**src/rtl/serial_subtractor.sv**
```systemverilog
// serial_subtractor: LSB-first bit-serial a - b - borrow with start/busy/done handshake.
// Define SERIAL_SUB_OVERFLOW_EN to add the registered signed-overflow output.
module serial_subtractor #(
  parameter int WIDTH = 16
) (
  input  logic             clk,
  input  logic             resetN,
  input  logic             start,
  input  logic [WIDTH-1:0] in1,
  input  logic [WIDTH-1:0] in2,
  input  logic             borrowIn,
  output logic             busy,
  output logic             done,
  output logic [WIDTH-1:0] out,
`ifdef SERIAL_SUB_OVERFLOW_EN
  output logic             borrowOut,
  output logic             overflow
`else
  output logic             borrowOut
`endif
);
  localparam int CW = $clog2(WIDTH) + 1;
  typedef enum logic [1:0] {IDLE, RUN, DONE} state_t;
  state_t state_q, state_d;
  logic [WIDTH-1:0] a_q, a_d, b_q, b_d, r_q, r_d, out_q, out_d;
  logic [CW-1:0] cnt_q, cnt_d;
  logic br_q, br_d, bo_q, bo_d;
  logic d_bit, br_nx, last, accept;
  assign d_bit  = a_q[0] ^ b_q[0] ^ br_q;
  assign br_nx  = (~a_q[0] & b_q[0]) | (~(a_q[0] ^ b_q[0]) & br_q);
  assign last   = cnt_q == CW'(WIDTH - 1);
  assign accept = start && state_q != RUN;
`ifdef SERIAL_SUB_OVERFLOW_EN
  logic ov_q, ov_d;
  always_comb begin
    ov_d = ov_q;
    if (!accept && state_q == RUN && last)
      ov_d = (a_q[0] != b_q[0]) && (d_bit != a_q[0]);
  end
  always_ff @(posedge clk or negedge resetN)
    if (!resetN) ov_q <= 1'b0;
    else ov_q <= ov_d;
  assign overflow = ov_q;
`endif
  always_comb begin
    state_d = state_q;
    a_d     = a_q;
    b_d     = b_q;
    r_d     = r_q;
    br_d    = br_q;
    cnt_d   = cnt_q;
    out_d   = out_q;
    bo_d    = bo_q;
    if (accept) begin
      state_d = RUN;
      a_d     = in1;
      b_d     = in2;
      br_d    = borrowIn;
      cnt_d   = '0;
      r_d     = '0;
    end else if (state_q == RUN) begin
      a_d   = a_q >> 1;
      b_d   = b_q >> 1;
      br_d  = br_nx;
      r_d   = {d_bit, r_q[WIDTH-1:1]};
      cnt_d = cnt_q + CW'(1);
      if (last) begin
        state_d = DONE;
        out_d   = {d_bit, r_q[WIDTH-1:1]};
        bo_d    = br_nx;
      end
    end else begin
      state_d = IDLE;
    end
  end
  always_ff @(posedge clk or negedge resetN)
    if (!resetN) begin
      state_q <= IDLE;
      a_q     <= '0;
      b_q     <= '0;
      r_q     <= '0;
      br_q    <= 1'b0;
      cnt_q   <= '0;
      out_q   <= '0;
      bo_q    <= 1'b0;
    end else begin
      state_q <= state_d;
      a_q     <= a_d;
      b_q     <= b_d;
      r_q     <= r_d;
      br_q    <= br_d;
      cnt_q   <= cnt_d;
      out_q   <= out_d;
      bo_q    <= bo_d;
    end
  assign busy      = state_q == RUN;
  assign done      = state_q == DONE;
  assign out       = out_q;
  assign borrowOut = bo_q;
endmodule

```
**config.mk**
```make
export PLATFORM = ihp-sg13g2
export DESIGN_NAME = serial_subtractor
export DESIGN_NICKNAME = d
export VERILOG_FILES = /design/src/rtl/serial_subtractor.sv
export SDC_FILE = /design/constraint.sdc
export NUM_CORES = 1
export LEC_CHECK = 0
export BUFFER_PORTS_ARGS = -buffer_cell sg13g2_buf_2
export CORE_MARGIN = 20
export CORE_UTILIZATION = 55
export CTS_CLUSTER_SIZE = 8
export DETAILED_ROUTE_END_ITERATION = 10
export PLACE_DENSITY = 0.91
export SYNTH_ARGS = -nofsm -noshare
export SYNTH_HDL_FRONTEND = slang
export SYNTH_SLANG_ARGS = --single-unit
```
**constraint.sdc**
```tcl
create_clock -name clk -period 1.4 [get_ports clk]
set_clock_uncertainty 0.1 [all_clocks]
set_input_delay 0 -clock clk [delete_from_list [all_inputs] [get_ports clk]]
set_output_delay 0 -clock clk [all_outputs]
set_load 0.005 [all_outputs]
```
# Word level (Yosys, flattened, before mapping)
# Cells that the tools add are included.
totals:
  ff_bits: 73
  latch_bits: 0
  ram_bits: 0
  mem_bits_ro: 0
  inputBits: 36
  output_inout_bits: 19
  elab_cells: 38
  mem_count: 0
classes:
  n_addsub: 1
  mul: 0
  div_mod_pow: 0
  n_lt_le_gt_ge: 0
  eq_ne: 5
  shift: 0
  muxes: 13
  n_bitwise: 8
  reduce_logical: 3
op_table:
  columns: ["operator", "count"]
  rows:
  - ["16-bit 2-to-1 mux", 6]
  - ["5-bit 2-to-1 mux", 2]
  - ["2-bit 2-to-1 mux", 3]
  - ["5-bit by 1-bit adder with 5-bit output, second input constant", 1]
  - ["5-bit by 4-bit equality test with 1-bit output, second input constant", 1]
  - ["3-bit by 1-bit inequality test with 1-bit output, second input constant", 1]
  - ["1-bit NOT", 3]
  - ["3-bit AND reduction", 1]
  - ["1-bit bitwise AND", 2]
  - ["2-bit by 1-bit equality test with 1-bit output, second input constant", 1]
  - ["2-bit equality test, second input constant", 1]
  - ["1-bit 2-to-1 mux", 2]
  - ["2-bit by 1-bit inequality test with 1-bit output, second input constant", 1]
  - ["2-bit nonzero test", 1]
  - ["1-bit bitwise XOR", 2]
  - ["1-bit logical AND", 1]
  - ["1-bit bitwise OR", 1]

# Depth between registers and ports, before layout
# Gate-level depths: netlist of the first run.
depth:
  depth_word: 6
  mapped_depth: 5
  ltp_nobuf: 4

# Worst setup path after synthesis of the first run
# No wires, ideal clock.
synth_timing:
  path_type: "reg-to-reg"
  startpoint: "register cnt_q[0]"
  endpoint: "register bo_q (netlist: borrowOut)"
  setup_ps: 122
  arrival_ps: 831
  required_ps: 1178
  slack_ps: 348
  stages_incl_launch_ff: 5
  n_path_buf: 1
  synth_period_minus_slack_ps: 1052
  path_cell_list: "dfrbpq_1 and3_1 and4_1 buf_8 mux2_1"
synth_between:
  elab_chain_cells: 2
synth_rtl:
  columns: ["item", "line", "text"]
  rows:
  - ["start: declaration", "26", "logic [CW-1:0] cnt_q, cnt_d;"]
  - ["start signal: assignment", "92", "cnt_q <= cnt_d;"]
  - ["5-bit by 4-bit equality test with 1-bit output", "31", "assign last = cnt_q == CW'(WIDTH - 1);"]
  - ["3-bit AND reduction (no source line)", null, null]
  - ["end signal: assignment", "94", "bo_q <= bo_d;"]
  - ["end: declaration", "27", "logic br_q, br_d, bo_q, bo_d;"]
# Every way passes these cells.
# A chain may end at the register's enable or synchronous reset.

# Worst setup path in the final report of the first run
layout_timing:
  startpoint: "register cnt_q[0]"
  endpoint: "register out_q[10] (netlist: out[10])"
layout_between:
  elab_chain_cells: 2
layout_rtl:
  columns: ["item", "line", "text"]
  rows:
  - ["5-bit by 4-bit equality test with 1-bit output", "31", null]
  - ["3-bit AND reduction (no source line)", null, null]
  - ["end signal: assignment", "93", "out_q <= out_d;"]
  - ["end: declaration", "25", "logic [WIDTH-1:0] a_q, a_d, b_q, b_d, r_q, r_d, out_q, out_d;"]
# Every way passes these cells.

==> run metrics, run 1 <==
Std-Cell Rows=26; Critical Path Fanout Max=8; worst slack, placed=115 ps; post-synth top area share=60.7%; crit path kind=reg -> reg; design area=7510 sq um; endpoint class of the critical path=register; Fillers=394; CTS clk-pin slew, worst paths=30 ps; post-synthesis cell area=5810 sq um; Setup-failing EPs final=0; Root Buffer=buf_4; Min Hold Slack=171 ps; Synth Warn #=1; routed vias/inst=5.93; Antenna diodes=0; tapcells inserted=0; CTS sink count=72; Pwr Total=7.29 mW; worst setup margin=76.7 ps; 1st-pass router iterations=4; Yosys cell types=20; Die Ht=143 um; Slew @ Worst Pin=249 ps; Post-DP HPWL=7380 um; max-fanout violation count=1; largest net degree at the start of global routing=17; CP arrival=1430 ps; Routed Antenna Nets=0; Area contributors post-synth=dfrbpq_1 61%, nand2_1 8.0%, mux2_1 7.2%; Synth top cells by count=72 x dfrbpq_1, 64 x nand2_1, 46 x o21ai_1; vias in the first global route=2666; WL/cell=26.0 um; Clock Latency Late Sink=330 ps; Max Cap Viol=0; failing checks=max-fanout violations; first-pass GRT wire length=17800 um; IO Port Bufs=54; net count after synthesis=347; HP Class=in -> async; IO Pins=55; All-Layer GR Usage=7.98%; die width=143 um; Max IR drop VDD=9870 uV; final number of hold-violating endpoints=0; leakage power total=225 nW; Synth area leader=dfrbpq_1; Total Routed Length=11700 um; initial antenna violation count=0; fin crit period=1320 ps; CTS tree=done; RePlAce Congestion=0.504; max frequency=0.756 GHz; CP required=1510 ps; Vias=2661; Synth Instances=311; share of cells above drive strength 1=18.7%; Power Density=970 nW/um^2; Worst Setup Start Kind=register; Avg Inst Size Synth=18.7 sq um; Placed Instances=384; area of placed instances=6410 sq um; CTS Buf Count=17; grt ovf=0; status=complete, but fails checks; Final Core Density=74.8%; H-Tree Depth=4; setup bufs post-CTS=0; Max Slew Vio Count=0; Layout Nets=479; sequential share of the synthesized area=60.7%; most frequent cell after synthesis=dfrbpq_1; Finished Layout Cells=449; FF-to-FF setup slack=80 ps; Slew Limit Headroom=90.1%; Setup TNS=0 ps; initial core utilization=57.8%; Main synth FF type=dfrbpq_1; DRC Markers=0; period utilization=94.5%; area grow syn2layout=29.3%; RSZ-0062 raised after global routing=no; CORE AREA=10000 sq um; synthesized flop and latch total=72; CTS Buffer Depth=2; Die ar.=20400 sq um; DR iter-0 viols=210
## sequential cells by signal (all words and copies together) (netlist names)
signal	cells
cnt_q	5
out	16
state_q	2
b_q	16
borrowOut	1
br_q	1
r_q	15
a_q	16
## cells in the final DEF, fill, tap and decap left out, drive strengths merged
cell and instances:
and3 1, mux2 23, nor2 3, nand2b 1, nand2 64, dlygate4sd3 40
inv 12, and4 1, nor2b 2, xor2 1, xnor2 2, buf 111
a21o 1, dfrbpq 72, a21oi 36, o21ai 46, and2 30, nand3 3
## critical path, stage by stage, from the launching register on
cell and delay [ps]:
dfrbpq_1 240, and3_1 190, and4_1 290, buf_2 190, mux2_1 190
## logic make-up after synthesis
| logic type | Yosys count | synth area share [%] |
|---|---|---|
| and+or+nand+nor | 105 | 14.6 |
| DFF | 72 | 60.7 |
| buffers and inverters | 25 | 3.78 |
| AOI/OAI and AO/OA | 83 | 13.0 |
| muxes | 23 | 7.18 |
| xor gates and xnor gates | 3 | 0.750 |
## where the power goes
group	internal [mW]	switching [mW]
logic	0.767	0.826
clock network	0.877	0.561
registers	3.92	0.341
## path summary, 6_finish.rpt
| check | depth (start not counted) | start | endpoint |
|---|---|---|---|
| min in group clk | 2 | b_q[12] | b_q[11] |
| hold reg to reg | 2 | b_q[12] | b_q[11] |
| setup / recovery | 4 | cnt_q[0] | out[10] |
| max in group asynchronous | 4 | resetN | cnt_q[4] |
| hold / removal | 2 | resetN | b_q[8] |
| setup reg to reg | 4 | cnt_q[0] | out[10] |
## metal layers
metal | GRT usage, % | vias to the layer above | routed length, um
Metal1 | - | 1375 | -
Metal2 | 22.0 | 1179 | 6450
Metal3 | 10.8 | 103 | 4450
Metal4 | 0.557 | 4 | 730
Metal5 | 0 | - | 31
## cell type report
class	instances	area, sq um	share of cell area, %
sequential	72	3530	47.0
timing repair buffer	134	1460	19.4
clock buffer	17	392	5.22
clock inverter	8	43.5	0.580
multi-input combinational	214	2060	27.5
inverter	4	27.2	0.362
## timing repair
action / in CTS / in global routing
hold buffers: 40 / 0
endpoints found under the hold margin: 49 / 0
setup endpoints to repair: 0 / 10
gates resized for setup: 0 / 5
Note: power is estimated with default switching activity, not from simulation.
==> run 2, diff against run 1 <==
Settings changed: CELL_PAD_IN_SITES_DETAIL_PLACEMENT set to 0, CELL_PAD_IN_SITES_GLOBAL_PLACEMENT set to 1, CORE_UTILIZATION 55 to 45, CTS_CLUSTER_DIAMETER set to 60, PLACE_DENSITY 0.91 to 0.88.
==> run 2 against run 1 <==
The run still ends with max-fanout violations unresolved. Flip-flop and latch count unchanged. Non-clock buffer count increased by 12. Wire length shrank 16%. Sequential share of layout area is 0.99 points lower. Die area increased by 16%. Maximum frequency grew 1.4%.
==> run metrics, run 2 (same netlist as run 1, synthesis figures left out) <==
status=complete, but fails checks; failing checks=max-fanout violations; leakage power total=357 nW; routed vias/inst=5.42; CTS Buf Count=17; vias in the first global route=2628; CORE AREA=12400 sq um; max-fanout violation count=1; IO Pins=55; endpoint class of the critical path=register; Post-DP HPWL=7080 um; CP arrival=1400 ps; max incr delay on CP=410 ps; Critical Path Fanout Max=1; crit path cell chain=dlygate4sd3_1 > buf_2 > and2_1 > dlygate4sd3_1 > a21oi_1 > dlygate4sd3_1 > o21ai_1; IO Port Bufs=54; H-Tree Depth=4; worst reg2reg startpoint=cnt_q[0]; DR top layer=Metal4; most numerous cell on the critical path=dlygate4sd3_1; Max Slew Vio Count=0; 1st-pass router iterations=4; Worst Setup Start Kind=primary input; CTS Buffer Depth=2; DRC Markers=0; Total Routed Length=9840 um; CP required=1490 ps; Vias=2500; Die ar.=23600 sq um; Routed Antenna Nets=0; CP max stage cell=dlygate4sd3_1; Die Ht=154 um; Slew Limit Headroom=90.9%; max frequency=0.766 GHz; CTS clk-pin slew, worst paths=30 ps; Setup-failing EPs final=0; DR iter-0 viols=111; DR WL Metal3=3930 um; grt ovf=0; CTS sink count=72; commonest cells after routing, fill and taps aside=72 x dfrbpq_1, 64 x nand2_1, 60 x buf_2, 49 x dlygate4sd3_1, 46 x o21ai_1; Slew @ Worst Pin=229 ps; Power Density=933 nW/um^2; Root Buffer=buf_4; final number of hold-violating endpoints=0; share of cells above drive strength 1=17.4%; Final Core Density=61.8%; period utilization=93.3%; Setup TNS=0 ps; hold path startpoint=start; most common cell after layout, fill and taps aside=dfrbpq_1; All-Layer GR Usage=5.92%; tapcells inserted=0; Max Cap Viol=0; first-pass GRT wire length=15900 um; Layout Nets=491; HP Class=in -> reg; initial core utilization=46.8%; RSZ-0062 raised after global routing=no; area grow syn2layout=32.1%; RePlAce Congestion=0.504; largest net degree at the start of global routing=17; Metal4 Wirelength=94 um; crit path kind=in -> reg; Std-Cell Rows=29; Antenna diodes=0; Max IR drop VDD=12900 uV; Crit. Startpoint=in1[3]; CTS tree=done; initial antenna violation count=0; WL/cell=21.3 um; Metal2 wire length=5810 um; fin crit period=1310 ps; die width=154 um; Clock Latency Late Sink=330 ps
-- run 2: final timing paths --
check,end,slack (ps),cells past startpoint
min reg2reg,b_q[5],180,2
max in group asynchronous,a_q[4],530,4
min in group asynchronous,out[8],140,2
max reg2reg,out[4],90,4
max,a_q[3],90,7
min,a_q[1],30,5
-- run 2: final cells by class --
class                   instances  area [sq um]
clock buffers                  17           392
clock inverters                 8          43.5
fillers                       605          4740
inverters                       4          27.2
multi-input cells             214          2060
flip-flops and latches         72          3530
repair buffers                146          1620
-- run 2: stage by stage --
| step | area, sq um | power (mW) | hold WS (ps) | setup WS (ps) | instances |
|---|---|---|---|---|---|
| 5_1_grt | 7670 | 7.51 | 54.4 | 19.1 | 461 |
| 3_3_place_gp | 6430 | 5.60 | 88.6 | 149 | 387 |
| 6_report | 7670 | 7.16 | 27.9 | 94.3 | 461 |
| 3_5_place_dp | 6430 | 5.67 | 93.2 | 77.4 | 387 |
| 4_1_cts | 7670 | 7.19 | 11.9 | 44.7 | 461 |
| 2_1_floorplan | 5810 | 5.15 | -2.99 | 348 | 311 |
-- run 2: critical path: cells and delay by family --
| family | cells | cell delay [ps] |
|---|---|---|
| buf+inv | 4 | 1180 |
| compound gates | 2 | 140 |
| simple gates | 1 | 80 |
-- run 2: timing repair --
action / CTS / global route
hold endpoints to repair: 43 / 0
pin swaps: 0 / 0
gates resized for setup: 2 / 2
endpoints found under the setup margin: 1 / 2
setup buffers: 0 / 0
hold buffers: 49 / 0
-- run 2: power breakdown --
group          switching (mW)  total [mW]  internal (mW)
Clock                   0.542        1.42          0.877
Combinational           0.738        1.53          0.787
Sequential              0.297        4.21           3.92
Total                    1.58        7.16           5.58
-- run 2: layer usage --
metal,GRT usage (%),vias to the layer above
Metal5,0,-
Metal4,0,0
Metal3,8.51,24
Metal2,16.1,1083
Metal1,-,1393
==> run 3, diff against run 2 <==
==> constraint.sdc (replaced) <==
create_clock -name clk -period 1.4 [get_ports clk]
set_clock_uncertainty 0.1 [all_clocks]
set_input_delay 0.14 -clock clk [delete_from_list [all_inputs] [get_ports clk]]
set_output_delay 0.14 -clock clk [all_outputs]
set_load 0.005 [all_outputs]
==> run 3 against run 2 <==
The run still ends with max-fanout violations unresolved. Sequential share of layout area increased by 1.0 points. Via count decreased by 0.56%. First-iteration DRC count increased by 6.3%. Global-route usage increased by 0.30 points. Die area unchanged. Wire length increased by 2.0%. Maximum frequency decreased by 0.90%. Critical endpoint is now busy. Critical path type is now reg -> out. Combinational power about the same. Largest power group unchanged. Flip-flop and latch count unchanged. Clock-buffer cell count unchanged. Critical path depth decreased by 1. Utilization decreased by 1.3 points.
==> run metrics, run 3 (same netlist as run 1, synthesis figures left out) <==
status=complete, but fails checks; failing checks=max-fanout violations; Std-Cell Rows=29; Critical Path Fanout Max=8; logic depth of the worst path, buffers included=6; final number of hold-violating endpoints=0; share of cells above drive strength 1=17.7%; H-Tree Depth=4; Max Cap Viol=0; CTS sink count=72; die width=154 um; Pwr Total=7.16 mW; Clock Latency Late Sink=330 ps; crit path kind=reg -> out; Post-DP HPWL=7300 um; Layout Nets=483; Setup-failing EPs final=0; worst setup margin=82.5 ps; CP max stage cell=dfrbpq_1; grt ovf=0; Slew @ Worst Pin=234 ps; initial core utilization=46.8%; reg-to-reg endpoint=borrowOut; routed vias/inst=5.49; area grow syn2layout=29.2%; Antenna diodes=0; Slew Limit Headroom=90.7%; Routed Antenna Nets=0; Int Power=5.58 mW; tapcells inserted=0; combinational fraction of design power=21.3%; vias in the first global route=2665; Max Slew Vio Count=0; 1st-pass router iterations=4; area of placed instances=6480 sq um; Worst Setup EP=busy; Worst Setup Start Kind=register; Min Hold Slack=50.1 ps; CP arrival=1080 ps; Buf/Inv on CP=5; DRC Markers=0; HP Class=in -> reg; CTS clk-pin slew, worst paths=30 ps; CORE AREA=12400 sq um; Switching Share=22.2%; Final Core Density=60.5%; max incr delay on CP=170 ps; CP required=1160 ps; endpoint class of the critical path=output pin; FF-to-FF setup slack=130 ps; worst slack, placed=129 ps; crit path cell chain=nand2b_2 > inv_4 > buf_2 > buf_4 > buf_4 > buf_2; CTS tree=done; commonest cells after routing, fill and taps aside=72 x dfrbpq_1, 64 x nand2_1, 58 x buf_2, 46 x o21ai_1, 42 x buf_1; CTS Buffer Depth=2; Max IR drop VDD=10200 uV; Vias=2486; first-pass GRT wire length=16500 um; worst r2r path cells=4; max frequency=0.759 GHz; RSZ-0062 raised after global routing=no; Seq pwr share=58.9%; Setup TNS=0 ps; Total Routed Length=10000 um; WL/cell=22.1 um; largest net degree at the start of global routing=17; Power Density=954 nW/um^2; CTS Buf Count=17; RePlAce Congestion=0.507; Switching Power=1.59 mW; Worst path top cell family by delay=buffers and inverters; worst reg2reg startpoint=cnt_q[0]; DR iter-0 viols=118; initial antenna violation count=0; max-fanout violation count=1; Crit. Startpoint=state_q[1]; period utilization=94.1%; All-Layer GR Usage=6.22%; Clk pwr share=19.8%; design area=7510 sq um; IO Pins=55; most common cell after layout, fill and taps aside=dfrbpq_1; IO Port Bufs=54; Placed Instances=392; Die ar.=23600 sq um; Die Ht=154 um; leakage power total=363 nW; Finished Layout Cells=453; Root Buffer=buf_4; fin crit period=1320 ps
run 3: power by group through the flow:
stage	registers, mW	clock network (mW)	logic, mW
floorplan	4.16	0	0.989
global route	4.28	1.53	1.72
CTS	4.23	1.46	1.53
global placement	4.23	0	1.39
finish	4.22	1.42	1.52
detailed placement	4.25	0	1.44
run 3: final cells by class:
cell class	count	area (sq um)
Fill cell	629	4910
Inverter	4	27.2
Multi-Input combinational cell	214	2060
Clock buffer	17	392
Timing Repair Buffer	138	1460
Sequential cell	72	3530
Clock inverter	8	43.5
run 3: repair_timing:
item | CTS | global route
endpoints found under the hold margin | 34 | 0
setup buffers | 1 | 0
endpoints found under the setup margin | 1 | 1
pin swaps | 0 | 0
gates resized for setup | 4 | 1
hold buffers | 35 | 0
run 3: worst min-delay path, stage by stage:
cell	delay, ps
buf_2	90
mux2_1	100
mux2_1	90
run 3: worst min path at each step:
stage,depth (start not counted),start,to
2_1_floorplan,0,resetN,a_q[0]
6_report,3,start,br_q
3_5_place_dp,2,a_q[5],a_q[4]
4_1_cts,3,start,br_q
5_1_grt,3,start,br_q
3_3_place_gp,2,b_q[11],b_q[10]
run 3: layer usage:
layer	track usage (%)	routed length, um	part of all wire (%)	up-vias
Metal5	0	0	0	-
Metal4	0.0194	194	1.9	0
Metal3	8.70	3900	39	32
Metal2	17.2	5930	59	1072
Metal1	-	-	-	1382
